Note: the PDK is modified. The flow below ran on IHP SG13G2 with a modified .lib file, in which the cells' delays, pin capacitances and power were randomly rescaled. The results are therefore not those of the original IHP SG13G2. The other PDK files (.lef, .gds, wire RC) are unchanged.

### src/rtl/stopwatch_ctrl.sv
// Stopwatch control: three debounced buttons, a start/stop/lap/clear FSM, a gated
// centisecond prescaler and a 4-digit BCD time counter with lap freeze and overflow.
module stopwatch_ctrl #(
  parameter int TICK_DIV        = 120000,
  parameter int DEBOUNCE_CYCLES = 120000
) (
  input  logic        CLK,
  input  logic        RST_N,
  input  logic        BTN_START,
  input  logic        BTN_LAP,
  input  logic        BTN_CLEAR,
  output logic [15:0] display_value,
  output logic        running,
  output logic        lap_frozen,
  output logic        overflow,
  output logic        tick,
  output logic [1:0]  fsm_state
);

  localparam int PW = $clog2(TICK_DIV);
  localparam int DW = (DEBOUNCE_CYCLES > 1) ? $clog2(DEBOUNCE_CYCLES) : 1;
  localparam logic [PW-1:0] P_LAST = PW'(TICK_DIV - 1);
  localparam logic [DW-1:0] D_LAST = DW'(DEBOUNCE_CYCLES - 1);

  // fsm_state encoding: 0 IDLE, 1 RUN, 2 LAP, 3 STOP
  typedef enum logic [1:0] {
    S_IDLE = 2'd0,
    S_RUN  = 2'd1,
    S_LAP  = 2'd2,
    S_STOP = 2'd3
  } state_t;

  state_t          state;
  logic [PW-1:0]   presc;
  logic [15:0]     count;
  logic [15:0]     lap_reg;

  // Button lanes: bit 0 start, bit 1 lap, bit 2 clear
  logic [2:0]      btn_raw;
  logic [2:0]      sync1;
  logic [2:0]      sync2;
  logic [2:0]      db;
  logic [2:0]      db_d;
  logic [2:0]      ev;
  logic [DW-1:0]   dcnt [3];

  logic            ev_start;
  logic            ev_lap;
  logic            ev_clear;

  assign btn_raw  = {BTN_CLEAR, BTN_LAP, BTN_START};
  assign ev_start = ev[0];
  assign ev_lap   = ev[1];
  assign ev_clear = ev[2];

  always_ff @(posedge CLK or negedge RST_N) begin
    if (!RST_N) begin
      sync1 <= '0;
      sync2 <= '0;
      db    <= '0;
      db_d  <= '0;
      ev    <= '0;
      for (int i = 0; i < 3; i++) dcnt[i] <= '0;
    end else begin
      sync1 <= btn_raw;
      sync2 <= sync1;
      db_d  <= db;
      ev    <= db & ~db_d;
      for (int i = 0; i < 3; i++) begin
        if (sync2[i] == db[i]) begin
          dcnt[i] <= '0;
        end else if (dcnt[i] == D_LAST) begin
          db[i]   <= sync2[i];
          dcnt[i] <= '0;
        end else begin
          dcnt[i] <= dcnt[i] + DW'(1);
        end
      end
    end
  end

  function automatic logic [15:0] bcd_inc(input logic [15:0] v);
    logic [15:0] r;
    logic        carry;
    r     = v;
    carry = 1'b1;
    for (int d = 0; d < 4; d++) begin
      if (carry) begin
        if (r[d*4 +: 4] == 4'd9) begin
          r[d*4 +: 4] = 4'd0;
        end else begin
          r[d*4 +: 4] = r[d*4 +: 4] + 4'd1;
          carry       = 1'b0;
        end
      end
    end
    return r;
  endfunction

  assign running       = (state == S_RUN) || (state == S_LAP);
  assign lap_frozen    = (state == S_LAP);
  assign display_value = lap_frozen ? lap_reg : count;
  assign fsm_state     = state;

  // A START event in RUN/LAP always means stopping, so it gates the final increment.
  always_ff @(posedge CLK or negedge RST_N) begin
    if (!RST_N) begin
      state    <= S_IDLE;
      presc    <= '0;
      count    <= '0;
      lap_reg  <= '0;
      overflow <= 1'b0;
      tick     <= 1'b0;
    end else begin
      tick <= 1'b0;
      if (running && !ev_start) begin
        if (presc == P_LAST) begin
          presc <= '0;
          tick  <= 1'b1;
          count <= bcd_inc(count);
          if (count == 16'h9999) overflow <= 1'b1;
        end else begin
          presc <= presc + PW'(1);
        end
      end
      case (state)
        S_IDLE: begin
          if (ev_start) state <= S_RUN;
        end
        S_RUN: begin
          if (ev_start) begin
            state <= S_STOP;
          end else if (!ev_clear && ev_lap) begin
            state   <= S_LAP;
            lap_reg <= count;
          end
        end
        S_LAP: begin
          if (ev_start) begin
            state <= S_STOP;
          end else if (ev_clear) begin
            state <= S_RUN;
          end else if (ev_lap) begin
            lap_reg <= count;
          end
        end
        S_STOP: begin
          if (ev_start) begin
            state <= S_RUN;
          end else if (ev_clear) begin
            state    <= S_IDLE;
            count    <= '0;
            presc    <= '0;
            lap_reg  <= '0;
            overflow <= 1'b0;
          end
        end
        default: state <= S_IDLE;
      endcase
    end
  end

endmodule

### config.mk
export PLATFORM = ihp-sg13g2
export DESIGN_NAME = stopwatch_ctrl
export DESIGN_NICKNAME = d
export VERILOG_FILES = /design/src/rtl/stopwatch_ctrl.sv
export SDC_FILE = /design/constraint.sdc
export NUM_CORES = 1
export LEC_CHECK = 0
export BUFFER_PORTS_ARGS = -buffer_cell sg13g2_buf_2
export CORE_MARGIN = 17
export CORE_UTILIZATION = 40
export CTS_BUF_LIST = sg13g2_buf_4 sg13g2_buf_8
export CTS_CLUSTER_SIZE = 8
export DETAILED_ROUTE_END_ITERATION = 8
export GPL_ROUTABILITY_DRIVEN = 1
export LIB_FILES = /design/modified/sg13g2_stdcell_typ_1p20V_25C.lib
export PLACE_DENSITY = 0.62
export SETUP_SLACK_MARGIN = 0.4
export SLEW_MARGIN = 10
export SYNTH_ARGS = -nofsm -noshare
export SYNTH_HDL_FRONTEND = slang
export SYNTH_SLANG_ARGS = --single-unit
### constraint.sdc
create_clock -name CLK -period 3.2 [get_ports CLK]
set_input_delay 0.64 -clock CLK [delete_from_list [all_inputs] [get_ports CLK]]
set_output_delay 0.64 -clock CLK [all_outputs]
set_load 0.005 [all_outputs]
### ihp-sg13g2_excerpts/config.mk
# Excerpt of ihp-sg13g2/config.mk
# The design's config.mk overrides what is set with ?=.
export DONT_USE_CELLS += \
sg13g2_lgcp_1 \
sg13g2_sighold \
sg13g2_slgcp_1 \
sg13g2_dfrbp_2
export MIN_ROUTING_LAYER    ?= Metal2
export MAX_ROUTING_LAYER    ?= Metal5
### ihp-sg13g2_excerpts/tech.lef
# Excerpt of ihp-sg13g2/lef/sg13g2_tech.lef
LAYER Metal2
  TYPE ROUTING ;
  DIRECTION VERTICAL ;
  PITCH 0.48 ;
  WIDTH 0.20 ;
END Metal2
LAYER Metal3
  TYPE ROUTING ;
  DIRECTION HORIZONTAL ;
  PITCH 0.42 ;
  WIDTH 0.20 ;
END Metal3
LAYER Metal4
  TYPE ROUTING ;
  DIRECTION VERTICAL ;
  PITCH 0.48 ;
  WIDTH 0.20 ;
END Metal4
LAYER Metal5
  TYPE ROUTING ;
  DIRECTION HORIZONTAL ;
  PITCH 0.42 ;
  WIDTH 0.20 ;
END Metal5
# Excerpt of ihp-sg13g2/lef/sg13g2_stdcell.lef
SITE CoreSite
  CLASS CORE ;
  SIZE 0.48 BY 3.78 ;
END CoreSite
### ihp-sg13g2_excerpts/setRC.tcl
# Excerpt of ihp-sg13g2/setRC.tcl
# Resistance in kohm and capacitance in pF, per um of wire. Final timing uses extracted values instead.
set_layer_rc -layer Metal2 -resistance 2.53519E-03 -capacitance 1.69121E-04
set_layer_rc -layer Metal3 -resistance 1.54329E-03 -capacitance 1.82832E-04
set_layer_rc -layer Metal4 -resistance 6.31424E-04 -capacitance 1.66454E-04
set_layer_rc -layer Metal5 -resistance 6.84051E-04 -capacitance 8.57431E-05
set_wire_rc -signal -resistance 2.07259E-03 -capacitance 1.73072E-04
set_wire_rc -clock -resistance 2.48603E-03 -capacitance 1.44812E-04
### ihp-sg13g2_excerpts/modified/cells.lib
/* modified .lib (not the original values) */
/* Excerpt of the modified library that the flow read. It holds, for a selection of cell families,
   the type with the most instances after synthesis of run 1. Some cells of the worst setup path
   after synthesis of run 1 are included. Delay tables are given for some arcs of that path, cut to
   the rows and columns near its slews and loads. Where several tables fit an arc's edges, the
   slowest sets its delay; tables that set no delay on this path are left out. Further tables are
   examples, with their first few index points only. Everything else is left out. */
/* /design/modified/sg13g2_stdcell_typ_1p20V_25C.lib (modified) */
library (sg13g2_stdcell_typ_1p20V_25C) {
  delay_model : table_lookup;
  capacitive_load_unit (1,pf);
  leakage_power_unit : "1pW";
  time_unit : "1ns";
  voltage_unit : "1V";
  nom_voltage : 1.2;
  power_lut_template (POWER_7x7ds1) {
    variable_1 : input_transition_time;
    variable_2 : total_output_net_capacitance;
  }
  lu_table_template (TIMING_DELAY_7x7ds1) {
    variable_1 : input_net_transition;
    variable_2 : total_output_net_capacitance;
  }
  power_lut_template (passive_POWER_7x1ds1) {
    variable_1 : input_transition_time;
  }
  cell (sg13g2_a22oi_1) {
    area : 10.8486;
    cell_leakage_power : 169.415;
    pin (Y) {
      direction : "output";
      function : "!((A1*A2)+(B1*B2))";
      timing () {
        related_pin : "A1";
        timing_sense : negative_unate;
        timing_type : combinational;
        cell_rise (TIMING_DELAY_7x7ds1) {
          index_1 ("0.0186, 0.0966");
          index_2 ("0.001, 0.0234, 0.039");
          values ( \
            "0.0659719, 0.226371, 0.336404", \
            "0.100074, 0.267004, 0.377492" \
          );
        }
      }
    }
    pin (A1) {
      direction : "input";
      capacitance : 0.00360019;
    }
    pin (A2) {
      direction : "input";
      capacitance : 0.003591;
    }
    pin (B1) {
      direction : "input";
      capacitance : 0.00352393;
    }
    pin (B2) {
      direction : "input";
      capacitance : 0.00349785;
    }
  }
  cell (sg13g2_and4_1) {
    area : 14.5152;
    cell_leakage_power : 157.985;
    pin (X) {
      direction : "output";
      function : "(A*B*C*D)";
      timing () {
        related_pin : "A";
        timing_sense : positive_unate;
        timing_type : combinational;
        cell_rise (TIMING_DELAY_7x7ds1) {
          index_1 ("0.0186, 0.0966");
          index_2 ("0.001, 0.0234, 0.039");
          values ( \
            "0.133126, 0.23008, 0.283395", \
            "0.168316, 0.266073, 0.319293" \
          );
        }
      }
    }
    pin (A) {
      direction : "input";
      capacitance : 0.0031044;
    }
    pin (B) {
      direction : "input";
      capacitance : 0.00326948;
    }
    pin (C) {
      direction : "input";
      capacitance : 0.00326346;
    }
    pin (D) {
      direction : "input";
      capacitance : 0.00327389;
    }
  }
  cell (sg13g2_buf_1) {
    area : 7.2576;
    cell_leakage_power : 130.174;
    pin (X) {
      direction : "output";
      function : "A";
    }
    pin (A) {
      direction : "input";
      capacitance : 0.00285187;
    }
  }
  cell (sg13g2_buf_8) {
    area : 23.5872;
    pin (X) {
      direction : "output";
      function : "A";
      timing () {
        related_pin : "A";
        timing_sense : positive_unate;
        timing_type : combinational;
        cell_rise (TIMING_DELAY_7x7ds1) {
          index_1 ("0.0186, 0.0966");
          index_2 ("0.001, 0.1872, 0.312");
          values ( \
            "0.0692793, 0.159602, 0.213997", \
            "0.116161, 0.207942, 0.262152" \
          );
        }
      }
    }
    pin (A) {
      direction : "input";
      capacitance : 0.0107929;
    }
  }
  cell (sg13g2_dfrbpq_1) {
    area : 48.9888;
    cell_leakage_power : 500.306;
    pin (Q) {
      direction : "output";
      function : "IQ";
      timing () {
        related_pin : "CLK";
        timing_sense : non_unate;
        timing_type : rising_edge;
        cell_rise (TIMING_DELAY_7x7ds1) {
          index_1 ("0.0186, 0.0966, 0.174");
          index_2 ("0.001, 0.0234");
          values ( \
            "0.135991, 0.192754", \
            "0.168678, 0.225941", \
            "0.19101, 0.248168" \
          );
        }
      }
    }
    pin (CLK) {
      direction : "input";
      capacitance : 0.0034344;
      internal_power () {
        rise_power (passive_POWER_7x1ds1) {
          index_1 ("0.0186, 0.0966");
          values ( \
            "0.0079537, 0.00767556" \
          );
        }
      }
    }
    pin (D) {
      direction : "input";
      capacitance : 0.00176033;
    }
    pin (RESET_B) {
      direction : "input";
      capacitance : 0.00630746;
    }
    ff (IQ,IQN) {
      clear : "RESET_B'";
      clocked_on : "CLK";
      next_state : "D";
    }
  }
  cell (sg13g2_inv_1) {
    area : 5.4432;
    cell_leakage_power : 75.6038;
    pin (Y) {
      direction : "output";
      function : "!(A)";
      timing () {
        related_pin : "A";
        timing_sense : negative_unate;
        timing_type : combinational;
        cell_rise (TIMING_DELAY_7x7ds1) {
          index_1 ("0.0186, 0.0966");
          index_2 ("0.001, 0.0234, 0.039");
          values ( \
            "0.0341374, 0.140929, 0.212707", \
            "0.0661234, 0.211449, 0.286088" \
          );
        }
      }
    }
    pin (A) {
      direction : "input";
      capacitance : 0.00309685;
    }
  }
  cell (sg13g2_mux2_1) {
    area : 18.144;
    cell_leakage_power : 335.021;
    pin (X) {
      direction : "output";
      function : "(!S*A0)+(S*A1)";
      timing () {
        related_pin : "S";
        timing_sense : negative_unate;
        timing_type : combinational;
        when : "(A0 * !A1)";
        cell_fall (TIMING_DELAY_7x7ds1) {
          index_1 ("0.0966, 0.174, 0.3294, 0.6408");
          index_2 ("0.001, 0.0234, 0.039");
          values ( \
            "0.239069, 0.330816, 0.381202", \
            "0.26864, 0.360223, 0.410816", \
            "0.311057, 0.402771, 0.453225", \
            "0.3731, 0.464847, 0.515433" \
          );
        }
      }
    }
    pin (A0) {
      direction : "input";
      capacitance : 0.00311422;
    }
    pin (A1) {
      direction : "input";
      capacitance : 0.00323076;
    }
    pin (S) {
      direction : "input";
      capacitance : 0.00565635;
    }
  }
  cell (sg13g2_nand2_1) {
    area : 7.2576;
    cell_leakage_power : 56.0595;
    pin (Y) {
      direction : "output";
      function : "!(A*B)";
    }
    pin (A) {
      direction : "input";
      capacitance : 0.00357855;
    }
    pin (B) {
      direction : "input";
      capacitance : 0.00369287;
    }
  }
  cell (sg13g2_nand4_1) {
    area : 10.8864;
    pin (Y) {
      direction : "output";
      function : "!(A*B*C*D)";
      timing () {
        related_pin : "C";
        timing_sense : negative_unate;
        timing_type : combinational;
        cell_fall (TIMING_DELAY_7x7ds1) {
          index_1 ("0.174, 0.3294, 0.6408");
          index_2 ("0.001, 0.0234");
          values ( \
            "0.132584, 0.338224", \
            "0.161176, 0.38879", \
            "0.199632, 0.474995" \
          );
        }
      }
    }
    pin (A) {
      direction : "input";
      capacitance : 0.00356008;
    }
    pin (B) {
      direction : "input";
      capacitance : 0.00373282;
    }
    pin (C) {
      direction : "input";
      capacitance : 0.00375605;
    }
    pin (D) {
      direction : "input";
      capacitance : 0.00371918;
    }
  }
  cell (sg13g2_nor2_1) {
    area : 7.2576;
    cell_leakage_power : 55.5587;
    pin (Y) {
      direction : "output";
      function : "!(A+B)";
      internal_power () {
        related_pin : "B";
        rise_power (POWER_7x7ds1) {
          index_1 ("0.0186, 0.0966, 0.174");
          index_2 ("0.001, 0.0234, 0.039");
          values ( \
            "0.00208262, 0.00247215, 0.00247449", \
            "0.00200484, 0.002236, 0.00226911", \
            "0.00214851, 0.00221537, 0.00223312" \
          );
        }
      }
    }
    pin (A) {
      direction : "input";
      capacitance : 0.00319271;
    }
    pin (B) {
      direction : "input";
      capacitance : 0.00306501;
    }
  }
  cell (sg13g2_nor4_1) {
    area : 10.8864;
    pin (Y) {
      direction : "output";
      function : "!(A+B+C+D)";
      timing () {
        related_pin : "B";
        timing_sense : negative_unate;
        timing_type : combinational;
        cell_rise (TIMING_DELAY_7x7ds1) {
          index_1 ("0.0186, 0.0966, 0.174");
          index_2 ("0.001, 0.0234");
          values ( \
            "0.157582, 0.536499", \
            "0.19317, 0.573832", \
            "0.216969, 0.603658" \
          );
        }
      }
    }
    pin (A) {
      direction : "input";
      capacitance : 0.00313609;
    }
    pin (B) {
      direction : "input";
      capacitance : 0.00315315;
    }
    pin (C) {
      direction : "input";
      capacitance : 0.00312095;
    }
    pin (D) {
      direction : "input";
      capacitance : 0.00297422;
    }
  }
  cell (sg13g2_o21ai_1) {
    area : 9.072;
    cell_leakage_power : 84.8488;
    pin (Y) {
      direction : "output";
      function : "!((A1+A2)*B1)";
      timing () {
        related_pin : "A1";
        timing_sense : negative_unate;
        timing_type : combinational;
        cell_rise (TIMING_DELAY_7x7ds1) {
          index_1 ("0.0186, 0.0966, 0.174");
          index_2 ("0.001, 0.0234");
          values ( \
            "0.0728572, 0.243753", \
            "0.10393, 0.279075", \
            "0.124134, 0.309304" \
          );
        }
      }
    }
    pin (A1) {
      direction : "input";
      capacitance : 0.00333783;
    }
    pin (A2) {
      direction : "input";
      capacitance : 0.00330719;
    }
    pin (B1) {
      direction : "input";
      capacitance : 0.00317753;
    }
  }
  cell (sg13g2_or4_1) {
    area : 14.5152;
    cell_leakage_power : 165.065;
    pin (X) {
      direction : "output";
      function : "(A+B+C+D)";
      timing () {
        related_pin : "C";
        timing_sense : positive_unate;
        timing_type : combinational;
        cell_fall (TIMING_DELAY_7x7ds1) {
          index_1 ("0.174, 0.3294, 0.6408");
          index_2 ("0.001, 0.0234, 0.039");
          values ( \
            "0.208966, 0.295336, 0.336178", \
            "0.242283, 0.331574, 0.373069", \
            "0.291273, 0.386092, 0.428765" \
          );
        }
      }
    }
    pin (A) {
      direction : "input";
      capacitance : 0.00315718;
    }
    pin (B) {
      direction : "input";
      capacitance : 0.00304652;
    }
    pin (C) {
      direction : "input";
      capacitance : 0.00300656;
    }
    pin (D) {
      direction : "input";
      capacitance : 0.00290639;
    }
  }
  cell (sg13g2_xnor2_1) {
    area : 14.5152;
    cell_leakage_power : 272.674;
    pin (Y) {
      direction : "output";
      function : "!(A^B)";
      internal_power () {
        related_pin : "B";
        rise_power (POWER_7x7ds1) {
          index_1 ("0.0186, 0.0966, 0.174");
          index_2 ("0.001, 0.0234");
          values ( \
            "0.00731829, 0.00728787", \
            "0.00700807, 0.00715311", \
            "0.00701321, 0.00716594" \
          );
        }
      }
    }
    pin (A) {
      direction : "input";
      capacitance : 0.00607153;
    }
    pin (B) {
      direction : "input";
      capacitance : 0.00549537;
    }
  }
  cell (sg13g2_xor2_1) {
    area : 14.5152;
    pin (X) {
      direction : "output";
      function : "(A^B)";
      timing () {
        related_pin : "B";
        timing_sense : positive_unate;
        timing_type : combinational;
        when : "!A";
        cell_rise (TIMING_DELAY_7x7ds1) {
          index_1 ("0.0186, 0.0966, 0.174");
          index_2 ("0.001, 0.0234");
          values ( \
            "0.116031, 0.315188", \
            "0.164573, 0.367096", \
            "0.197575, 0.400216" \
          );
        }
      }
    }
    pin (A) {
      direction : "input";
      capacitance : 0.00620489;
    }
    pin (B) {
      direction : "input";
      capacitance : 0.00554646;
    }
  }
}
# results with the modified .lib
Word-level counts from Yosys, hierarchy flattened
Cells that the tools add are included.
- add/sub/neg operators: 8
- equality and inequality tests: 26
- multiplexer cells: 59
- bitwise gates (word level): 5
- reductions and logical operators: 12
- operators with widths (kind ; count):
    2-to-1 mux 16 bit ; 13
    2-to-1 mux 17 bit ; 11
    adder 17 x 1 -> 17 bit, second input constant ; 4
    == test 17 bit, second input constant ; 4
    one-hot mux 16 bit (3 select lines) ; 1
    2-to-1 mux 4 bit ; 7
    2-to-1 mux 1 bit ; 19
    adder 4 x 1 -> 4 bit, second input constant ; 4
    == test 16 bit, second input constant ; 1
    == test 4 bit, second input constant ; 4
    2-to-1 mux 2 bit ; 7
    != test 2 bit, second input constant ; 6
    one-hot mux 2 bit (4 select lines) ; 1
    AND reduction 8 bit ; 1
    AND reduction 2 bit ; 3
    == test 2 bit, second input constant ; 2
    != test 2 x 1 -> 1 bit, second input constant ; 2
    AND reduction 4 bit ; 1
    AND 3 bit ; 1
    == test 1 bit ; 3
    != test 3 x 1 -> 1 bit, second input constant ; 1
    != test 3 x 2 -> 1 bit, second input constant ; 1
    != test 3 bit, second input constant ; 1
    inverter 1 bit ; 3
    other kinds (7) ; 9
- register bits after elaboration: 119
- input port bits: 5
- output and inout bits: 22

Depth between registers and ports, before layout
Gate-level depths: netlist of run 1.
- word-level depth: 16
- depth in mapped cells: 8
- depth with buffers taken out: 6

Worst setup path after synthesis of run 1
No wires, ideal clock.
- path kind: reg2reg
- start: reg state[0] (netlist: fsm_state[0])
- end: reg count[11]
- data arrival time: 1889 ps
- setup slack: 1176 ps
- cell stages (with the launch flop): 9
- path buffers: 2
- cells stage by stage: dfrbpq_1 > buf_8 > xor2_1 > nand4_1 > or4_1 > buf_4 > nor2_2 > mux2_1 > nor4_1
- cells in the longest elaborated chain, start to end: 7
- ends and longest elaborated chain (what ; line ; text):
    start, declared ; 33 ; state_t state;
    start signal, assigned ; 108 ; state <= S_IDLE;
    start signal, assigned ; 128 ; if (ev_start) state <= S_RUN;
    start signal, assigned ; 132 ; state <= S_STOP;
    == test 2 x 1 -> 1 bit / == test 2 bit (equally long branches) ; 100 ; assign running = (state == S_RUN) || (state == S_LAP);
    logical OR 1 bit (*) ; 100 ;
    net running ; 13 ; output logic running,
    logical AND 1 bit (*) ; 116 ; if (running && !ev_start) begin
    2-to-1 mux 16 bit (*) ; 116 ;
    2-to-1 mux 16 bit ; 150 ; end else if (ev_clear) begin
    2-to-1 mux 16 bit ; 148 ; if (ev_start) begin
    2-to-1 mux 16 bit (*) ; 126 ; case (state)
    end signal, assigned ; 120 ; count <= bcd_inc(count);
    end, declared ; 35 ; logic [15:0] count;
Mark *: on every way through the listed nets, which the timed path passes. The rest lies on a longest branch.
A chain may end at the register's enable or synchronous reset.

Worst setup path in the final report of run 1
- start: reg state[1] (netlist: fsm_state[1])
- end: out display_value[5]
- cells in the longest elaborated chain, start to end: 2
- ends and longest elaborated chain (what ; line ; text):
    == test 2 bit ; 101 ; assign lap_frozen = (state == S_LAP);
    2-to-1 mux 16 bit ; 102 ; assign display_value = lap_frozen ? lap_reg : count;
    end, declared ; 12 ; output logic [15:0] display_value,
Every way passes these cells.

Cells and area after synthesis of run 1, for the excerpt's cell types
- cells by type (cell type ; count ; total area (um2)):
    dfrbpq_1 ; 119 ; 5829.7
    nor2_1 ; 97 ; 704.0
    xnor2_1 ; 39 ; 566.1
    nand2_1 ; 37 ; 268.5
    xor2_1 ; 35 ; 508.0
    inv_1 ; 34 ; 185.1
    mux2_1 ; 20 ; 362.9
    buf_1 ; 17 ; 123.4
    a22oi_1 ; 16 ; 173.6
    nand4_1 ; 15 ; 163.3
    o21ai_1 ; 14 ; 127.0
    nor4_1 ; 11 ; 119.8
    and4_1 ; 8 ; 116.1
    or4_1 ; 2 ; 29.0
    buf_8 ; 1 ; 23.6
    types not in the excerpt (16) ; 85 ; 834.6
    all cells ; 550 ; 10134.6

Slew, load and delay along the worst setup path after synthesis of run 1
No wires, ideal clock.
- path kind: reg2reg
- launch clock arrival: 0.0000 ns
- arcs (cell type ; timing arc ; transitions ; input transition (ns) ; fanout ; load (pF) ; arc delay (ns)):
    dfrbpq_1 ; CLK to Q ; rise to rise ; 0.0000 ; 2 ; 0.0160 ; 0.1661
    buf_8 ; A to X ; rise to rise ; 0.0649 ; 7 ; 0.0269 ; 0.1098
    xor2_1 ; B to X ; rise to rise ; 0.0358 ; 5 ; 0.0200 ; 0.2966
    nand4_1 ; C to Y ; rise to fall ; 0.3015 ; 4 ; 0.0180 ; 0.3260
    or4_1 ; C to X ; fall to fall ; 0.2671 ; 1 ; 0.0045 ; 0.2426
    buf_4 ; A to X ; fall to fall ; 0.0493 ; 9 ; 0.0345 ; 0.1247
    nor2_2 ; A to Y ; fall to rise ; 0.0516 ; 5 ; 0.0206 ; 0.1568
    mux2_1 ; S to X ; rise to fall ; 0.1903 ; 1 ; 0.0032 ; 0.2819
    nor4_1 ; B to Y ; fall to rise ; 0.0509 ; 1 ; 0.0018 ; 0.1850
- data arrival time: 1.8893 ns
- required time: 3.0654 ns
- setup slack: 1.1761 ns

# results with the modified .lib
==> results of run 1 <==
## layout make-up
type	instances	area, µm²
fillers	1402	12900
flip-flops and latches	119	5830
multi-input cells	377	3950
clock buffers	49	1160
repair buffers	65	521
inverters	34	185
clock inverters	9	49.0
## routing by layer
metal   wire length, µm  GRT usage  vias to the layer above
Metal5                0          0                        -
Metal4              163   0.000595                        0
Metal3             6540     0.0875                       37
Metal2             8090      0.131                     1765
Metal1                -          -                     2132
## how the worst min path moves through the flow
stage | startpoint | end | slack [ns] | cells after the start
6_report | sync1[0] | sync2[0] | 0.17 | 0
4_1_cts | sync1[0] | sync2[0] | 0.17 | 0
3_5_place_dp | sync1[0] | sync2[0] | 0.16 | 0
3_3_place_gp | sync1[0] | sync2[0] | 0.16 | 0
5_1_grt | sync1[0] | sync2[0] | 0.17 | 0
2_1_floorplan | sync1[0] | sync2[0] | 0.16 | 0
## stage by stage
step / setup WS [ns] / utilization / instances / total power, µW / hold WS, ns
detailed placement: 0.931 / 0.426 / 595 / 1520 / 0.161
finish: 0.632 / 0.475 / 653 / 2910 / 0.168
global placement: 0.996 / 0.426 / 595 / 1520 / 0.162
CTS: 0.606 / 0.475 / 653 / 2930 / 0.168
floorplan: 1.18 / - / 550 / 1490 / 0.160
global route: 0.451 / 0.475 / 653 / 3010 / 0.170
## cells by family after synthesis
logic type             count (synthesis)  synth area share
multiplexers                          20            0.0358
flip-flops                           119             0.575
AND/OR/NAND/NOR                      240             0.206
XOR/XNOR                              74             0.106
buffers and inverters                 54            0.0351
AO/OA/AOI/OAI                         43            0.0420
## critical path, delay by kind of cell, from the launching register on
kind / cells / cell delay (ns)
multiplexers: 1 / 0.30
AND/OR/NAND/NOR: 1 / 0.51
flip-flops: 1 / 0.24
buffers and inverters: 2 / 0.47
## cells in the final DEF, fill, tap and decap left out, drive strengths merged
| cell | n |
|---|---|
| xnor2 | 39 |
| a22oi | 16 |
| or2 | 2 |
| dfrbpq | 119 |
| nor2b | 12 |
| nor3 | 9 |
| and2 | 6 |
| mux2 | 20 |
| nand3 | 23 |
| inv | 43 |
| and3 | 2 |
| a21o | 2 |
| nand4 | 15 |
| nand3b | 3 |
| and4 | 8 |
| or4 | 2 |
| nor4 | 12 |
| xor2 | 35 |
| a21oi | 11 |
| nand2b | 11 |
| buf | 114 |
| nand2 | 37 |
| o21ai | 14 |
| nor2 | 98 |
## power breakdown
part	switching, µW	internal (µW)	total, µW
registers	7.70	1460	1460
logic	33.0	9.57	42.7
clock network	601	798	1400
total	642	2260	2910
==> run summary, run 1 <==
YS warnings: 1
F_max: 389 MHz
Syn nets: 555
RSZ-0062 raised after global routing: no
I/O pin count: 27
Largest register by flop count: dcnt
First-pass GRT wire length: 23800 µm
Setup crit end kind: output pin
Post-Syn Area: 10100 µm²
Die Footprint: 37300 µm²
Worst Path Required: 2.56 ns
Final worst path period need: 2.57 ns
Max reg flops: 51
Dpl cell area: 10500 µm²
Post-cts hold buffer count: 0
Resized Gates After CTS: 0
Failing checks: fanout limit
CTS Buf Count: 49
GRT Util Overall: 0.0536
Total clock sinks: 119
PwrDens: 249 nW/µm²
Crit path from: fsm_state[1]
Max-slew headroom: 0.763
Worst slew pin tran: 0.595 ns
Outcome: complete, but fails checks
CTS root buffer: buf_8
Die height: 193 µm
CTS tree: built
Peak VDD IR: 0.00299 V
Synth top area cells: dfrbpq_1, nor2_1, xnor2_1, xor2_1, mux2_1
Post-synth top area cell: dfrbpq_1
Most frequent cells after synthesis: dfrbpq_1, nor2_1, xnor2_1
Clock latency on the worst-skew pair: 0.41 ns
Register area share after synthesis: 0.575
Post-detail-place hpwl: 10300 µm
Placer congestion estimate: 0.450
Wirelength, routed: 14800 µm
DRC: 0
Slowest cell on crit path: nor2b_1
Final Cycle Share: 0.802
Biggest regs: dcnt (51), presc (17)
Chip width: 193 µm
Library cells used by synthesis: 31
H-tree depth: 5
Leak pwr: 1.21 µW
Yosys top cell area share: 0.575
Kind of start point of the critical path: register
Synth Instances: 550
DR vias: 3934
Count leader, synth: dfrbpq_1
Well Taps: 0
Max-cap viol count: 0
Final Skew: 0.00854 ns
DR vias/cell: 6.02
DRT Pass-1 Iters: 4
Clk slew on worst S/H paths: 0.03 ns
Reg2reg path depth: 6
Max-fanout violation count: 1
Detailed-route wire length per cell: 22.7 µm
Synth Register Bits: 119
CP max FO: 8
Vias in the first global route: 3991
Clock Path Buffers: 3
Total core area: 24600 µm²
# diodes: 0
Site Rows: 41
Remaining global-route overflow: 0
Area Overhead vs Synth: 15.3%
Largest net degree at the start of global routing: 17
Post-CTS Setup Repair Bufs: 0
Detail Route Antenna Nets: 0
CP arrival: 1.93 ns
RR Endpoint: count[7]
Setup_tns: 0 ns
Critical path, cell by cell: nor2b_1 -> buf_1 -> mux2_1 -> buf_2
Hold Vio Cnt, Final: 0
WS Path Type: register to output pin
Initial Utilization: 0.412
Layout cell share with drive strength beyond 1: 0.124
Cell area after layout: 11700 µm²
Crit path to: display_value[5]
Mean Syn Cell Area: 18.4 µm²
Iteration-0 DRC Markers: 138
HP Class: register to register
Final nets: 651
Worst path max stage delay: 0.51 ns
Final Max Tran Viols: 0
Port bufs: 26
Ys flop type: dfrbpq_1
Reg2reg setup slack: 0.89 ns
Worst reg2reg path startpoint: fsm_state[1]
Finish-stage setup viols: 0
Antenna violations before repair: 0
No activity file was read; power rests on OpenSTA's default activity.
==> inputs of run 2 (changes only) <==
ABC_AREA = 1   (was unset)
PLACE_DENSITY = 0.64   (was 0.62)
clock period = 2.3 ns   (was 3.2 ns; I/O delays follow)
# results with the modified .lib
==> run summary, run 2 <==
Outcome: complete, but fails checks
Failing checks: fanout limit, setup timing
Post-route Metal2 wirelength: 12900 µm (+59%)
Peak VDD IR: 0.00455 V (+52%)
Slowest cell on crit path: nand4_1
PwrDens: 281 nW/µm² (+13%)
DR vias: 5759 (+46%)
Layout cell share with drive strength beyond 1: 0.262 (+0.138)
# diodes: 0 (unchanged)
Biggest regs: dcnt (51), presc (17)
WS Path Type: register to register
Final Skew: 0.0123 ns (+0.00379 ns)
Chip width: 192 µm (-0.87%)
Site Rows: 41 (unchanged)
I/O pin count: 27 (unchanged)
Post-detail-place hpwl: 11200 µm (+9.2%)
Vias in the first global route: 5586 (+40%)
Final Max Tran Viols: 0 (unchanged)
Kind of start point of the critical path: register
H-tree depth: 5 (unchanged)
Post-route insts no fill: 1042 (+60%)
Area Overhead vs Synth: 46.3%
Final nets: 1040 (+60%)
Most frequent cells in the layout: buf_1, dfrbpq_1, buf_2
Synth Instances: 610 (+11%)
Synth top area cells: dfrbpq_1, o21ai_1, nand2_1, inv_1, nor2_1
Iteration-0 DRC Markers: 350 (+150%)
Placed cells: 678 (+14%)
Synth Register Bits: 119 (unchanged)
Switching pwr: 924 µW (+44%)
Die height: 192 µm (-0.87%)
Library cells used by synthesis: 27 (-13%)
Max-cap viol count: 0 (unchanged)
HP Class: input pin to register
Count leader, synth: dfrbpq_1
Worst path max stage delay: 0.21 ns (-0.30 ns)
Ys flop type: dfrbpq_1
DR top layer: Metal5
F_max: 401 MHz
Comb pwr share: 0.023 (+0.008)
Leak pwr: 0.965 µW (-20%)
Share of total power in the clock network: 0.480 (-0.002)
Metal3 wire length: 8110 µm (+24%)
CTS root buffer: buf_8
CTS tree: built
Fin util: 0.597 (+0.122)
YS warnings: 1 (unchanged)
Post-Syn Area: 9920 µm² (-2.1%)
Remaining global-route overflow: 0 (unchanged)
Mean Syn Cell Area: 16.3 µm² (-12%)
Max reg flops: 51 (unchanged)
Placer congestion estimate: 0.450 (about the same)
Hold Vio Cnt, Final: 0 (unchanged)
Max-slew headroom: 0.853 (+0.0905)
Clock Path Buffers: 3 (unchanged)
RSZ-0062 raised after global routing: yes
Detail Route Antenna Nets: 0 (unchanged)
First-pass GRT wire length: 34200 µm (+44%)
CTS Buf Count: 49 (unchanged)
Max-fanout violation count: 1 (unchanged)
Largest register by flop count: dcnt
Top Family by Delay on Critical Path: simple AND/OR/NAND/NOR gates
DR vias/cell: 5.53 (-8.3%)
DRC: 0 (unchanged)
Post-cts hold buffer count: 0 (unchanged)
Initial Utilization: 0.408 (-0.00369)
Worst path bufs/invs: 3 (+1)
CP arrival: 2.80 ns (+0.87 ns)
DRT Pass-1 Iters: 5 (+1)
Most frequent cells after synthesis: dfrbpq_1, inv_1, nand2_1
GRT Util Overall: 0.0787 (+0.0250)
Largest net degree at the start of global routing: 17 (unchanged)
Finish-stage setup viols: 20 (+20)
Critical path, cell by cell: inv_4 -> nand2_2 -> nand2_2 -> nand4_1 -> nor2b_2 -> nand4_1 -> buf_2 -> buf_2 -> nor2_2 -> nand2_2 -> nor2_2 -> nand3_1 -> nor2_2 -> nand2_2 -> nor2_2 -> nand3_1 -> a21oi_2
Final Cycle Share: 1.08
Post-synth top area cell: dfrbpq_1
Wirelength, routed: 22200 µm (+50%)
Setup ws final: -0.191 ns (-0.823 ns)
Worst slew pin tran: 0.368 ns (-0.227 ns)
Detailed-route wire length per cell: 21.3 µm (-6.0%)
Total clock sinks: 119 (unchanged)
CP max FO: 5 (-3)
Clock latency on the worst-skew pair: 0.42 ns (about the same)
Syn nets: 615 (+11%)
Setup crit end kind: register
Clk slew on worst S/H paths: 0.03 ns (about the same)
Fillers: 1209 (-14%)
Commonest non-fill, non-tap cell in the layout: buf_1
Well Taps: 0 (unchanged)
Worst Path Required: 2.60 ns (+0.04 ns)
Final worst path period need: 2.49 ns
Switching portion of total power: 0.226 (+0.00534)
Antenna violations before repair: 0 (unchanged)
Total power: 4090 µW (+41%)
Internal: 3160 µW (+40%)
Die Footprint: 36700 µm² (-1.7%)
Register area share after synthesis: 0.587 (+0.0123)
Pre-CTS WS: -0.0757 ns (-1.01 ns)
WL Metal4: 1210 µm (+640%)
Yosys top cell area share: 0.587 (+0.0123)
Port bufs: 26 (unchanged)
Reg power frac: 0.497 (-0.007)
Total core area: 24300 µm² (-1.2%)
-- run 2: power groups by stage --
| stage | clock network (µW) | registers [µW] | logic [µW] |
|---|---|---|---|
| 3_3_place_gp | 0 | 2050 | 62.0 |
| 2_1_floorplan | 0 | 2050 | 18.3 |
| 5_1_grt | 2100 | 2030 | 100 |
| 6_report | 1960 | 2030 | 92.0 |
| 4_1_cts | 1970 | 2030 | 74.9 |
| 3_5_place_dp | 0 | 2050 | 63.4 |
-- run 2: layout make-up --
type / instances / area (µm²) / area share
Timing Repair Buffer: 384 / 3090 / 0.213
Multi-Input combinational cell: 395 / 3830 / 0.264
Sequential cell: 119 / 5840 / 0.402
Clock inverter: 9 / 49.0 / 0.00337
Clock buffer: 49 / 1160 / 0.0796
Inverter: 86 / 550 / 0.0379
-- run 2: metrics by stage --
| stage | setup TNS [ns] | hold WS [ns] | instance area (µm²) |
|---|---|---|---|
| 5_1_grt | -6.64 | 0.0760 | 14500 |
| 6_report | -1.92 | 0.139 | 14500 |
| 2_1_floorplan | 0 | 0.160 | 10100 |
| 3_5_place_dp | -0.165 | 0.161 | 10600 |
| 3_3_place_gp | 0 | 0.162 | 10600 |
| 4_1_cts | 0 | 0.111 | 13800 |
-- run 2: final timing paths --
path	startpoint	end	slack, ns	cells after the start
worst min register to register	sync1[2]	sync2[2]	0.16	0
worst min-delay path	BTN_START	sync1[0]	0.14	1
worst max-delay path	fsm_state[1]	presc[16]	-0.19	17
worst max register to register	fsm_state[1]	presc[16]	-0.19	17
max in group asynchronous	RST_N	presc[14]	1.22	3
min in group asynchronous	RST_N	dcnt[29]	0.31	1
-- run 2: cells by family after synthesis --
kind of cell,share of synthesized area
AND/OR/NAND/NOR,0.240
multiplexers,0.00549
XOR/XNOR,0.00585
AO/OA/AOI/OAI,0.105
buffers and inverters,0.0556
flip-flops,0.587
-- run 2: metal layers --
| metal | GRT usage | vias to the layer above |
|---|---|---|
| Metal2 | 0.215 | 2579 |
| Metal4 | 0.00316 | 2 |
| Metal3 | 0.109 | 220 |
| Metal5 | 0 | - |
| Metal1 | - | 2958 |
-- run 2: timing repair --
item | 4_1_cts | 5_1_grt
setup endpoints to repair | 53 | 86
pin swaps | 54 | 56
resized for setup | 37 | 110
setup buffers | 265 | 41
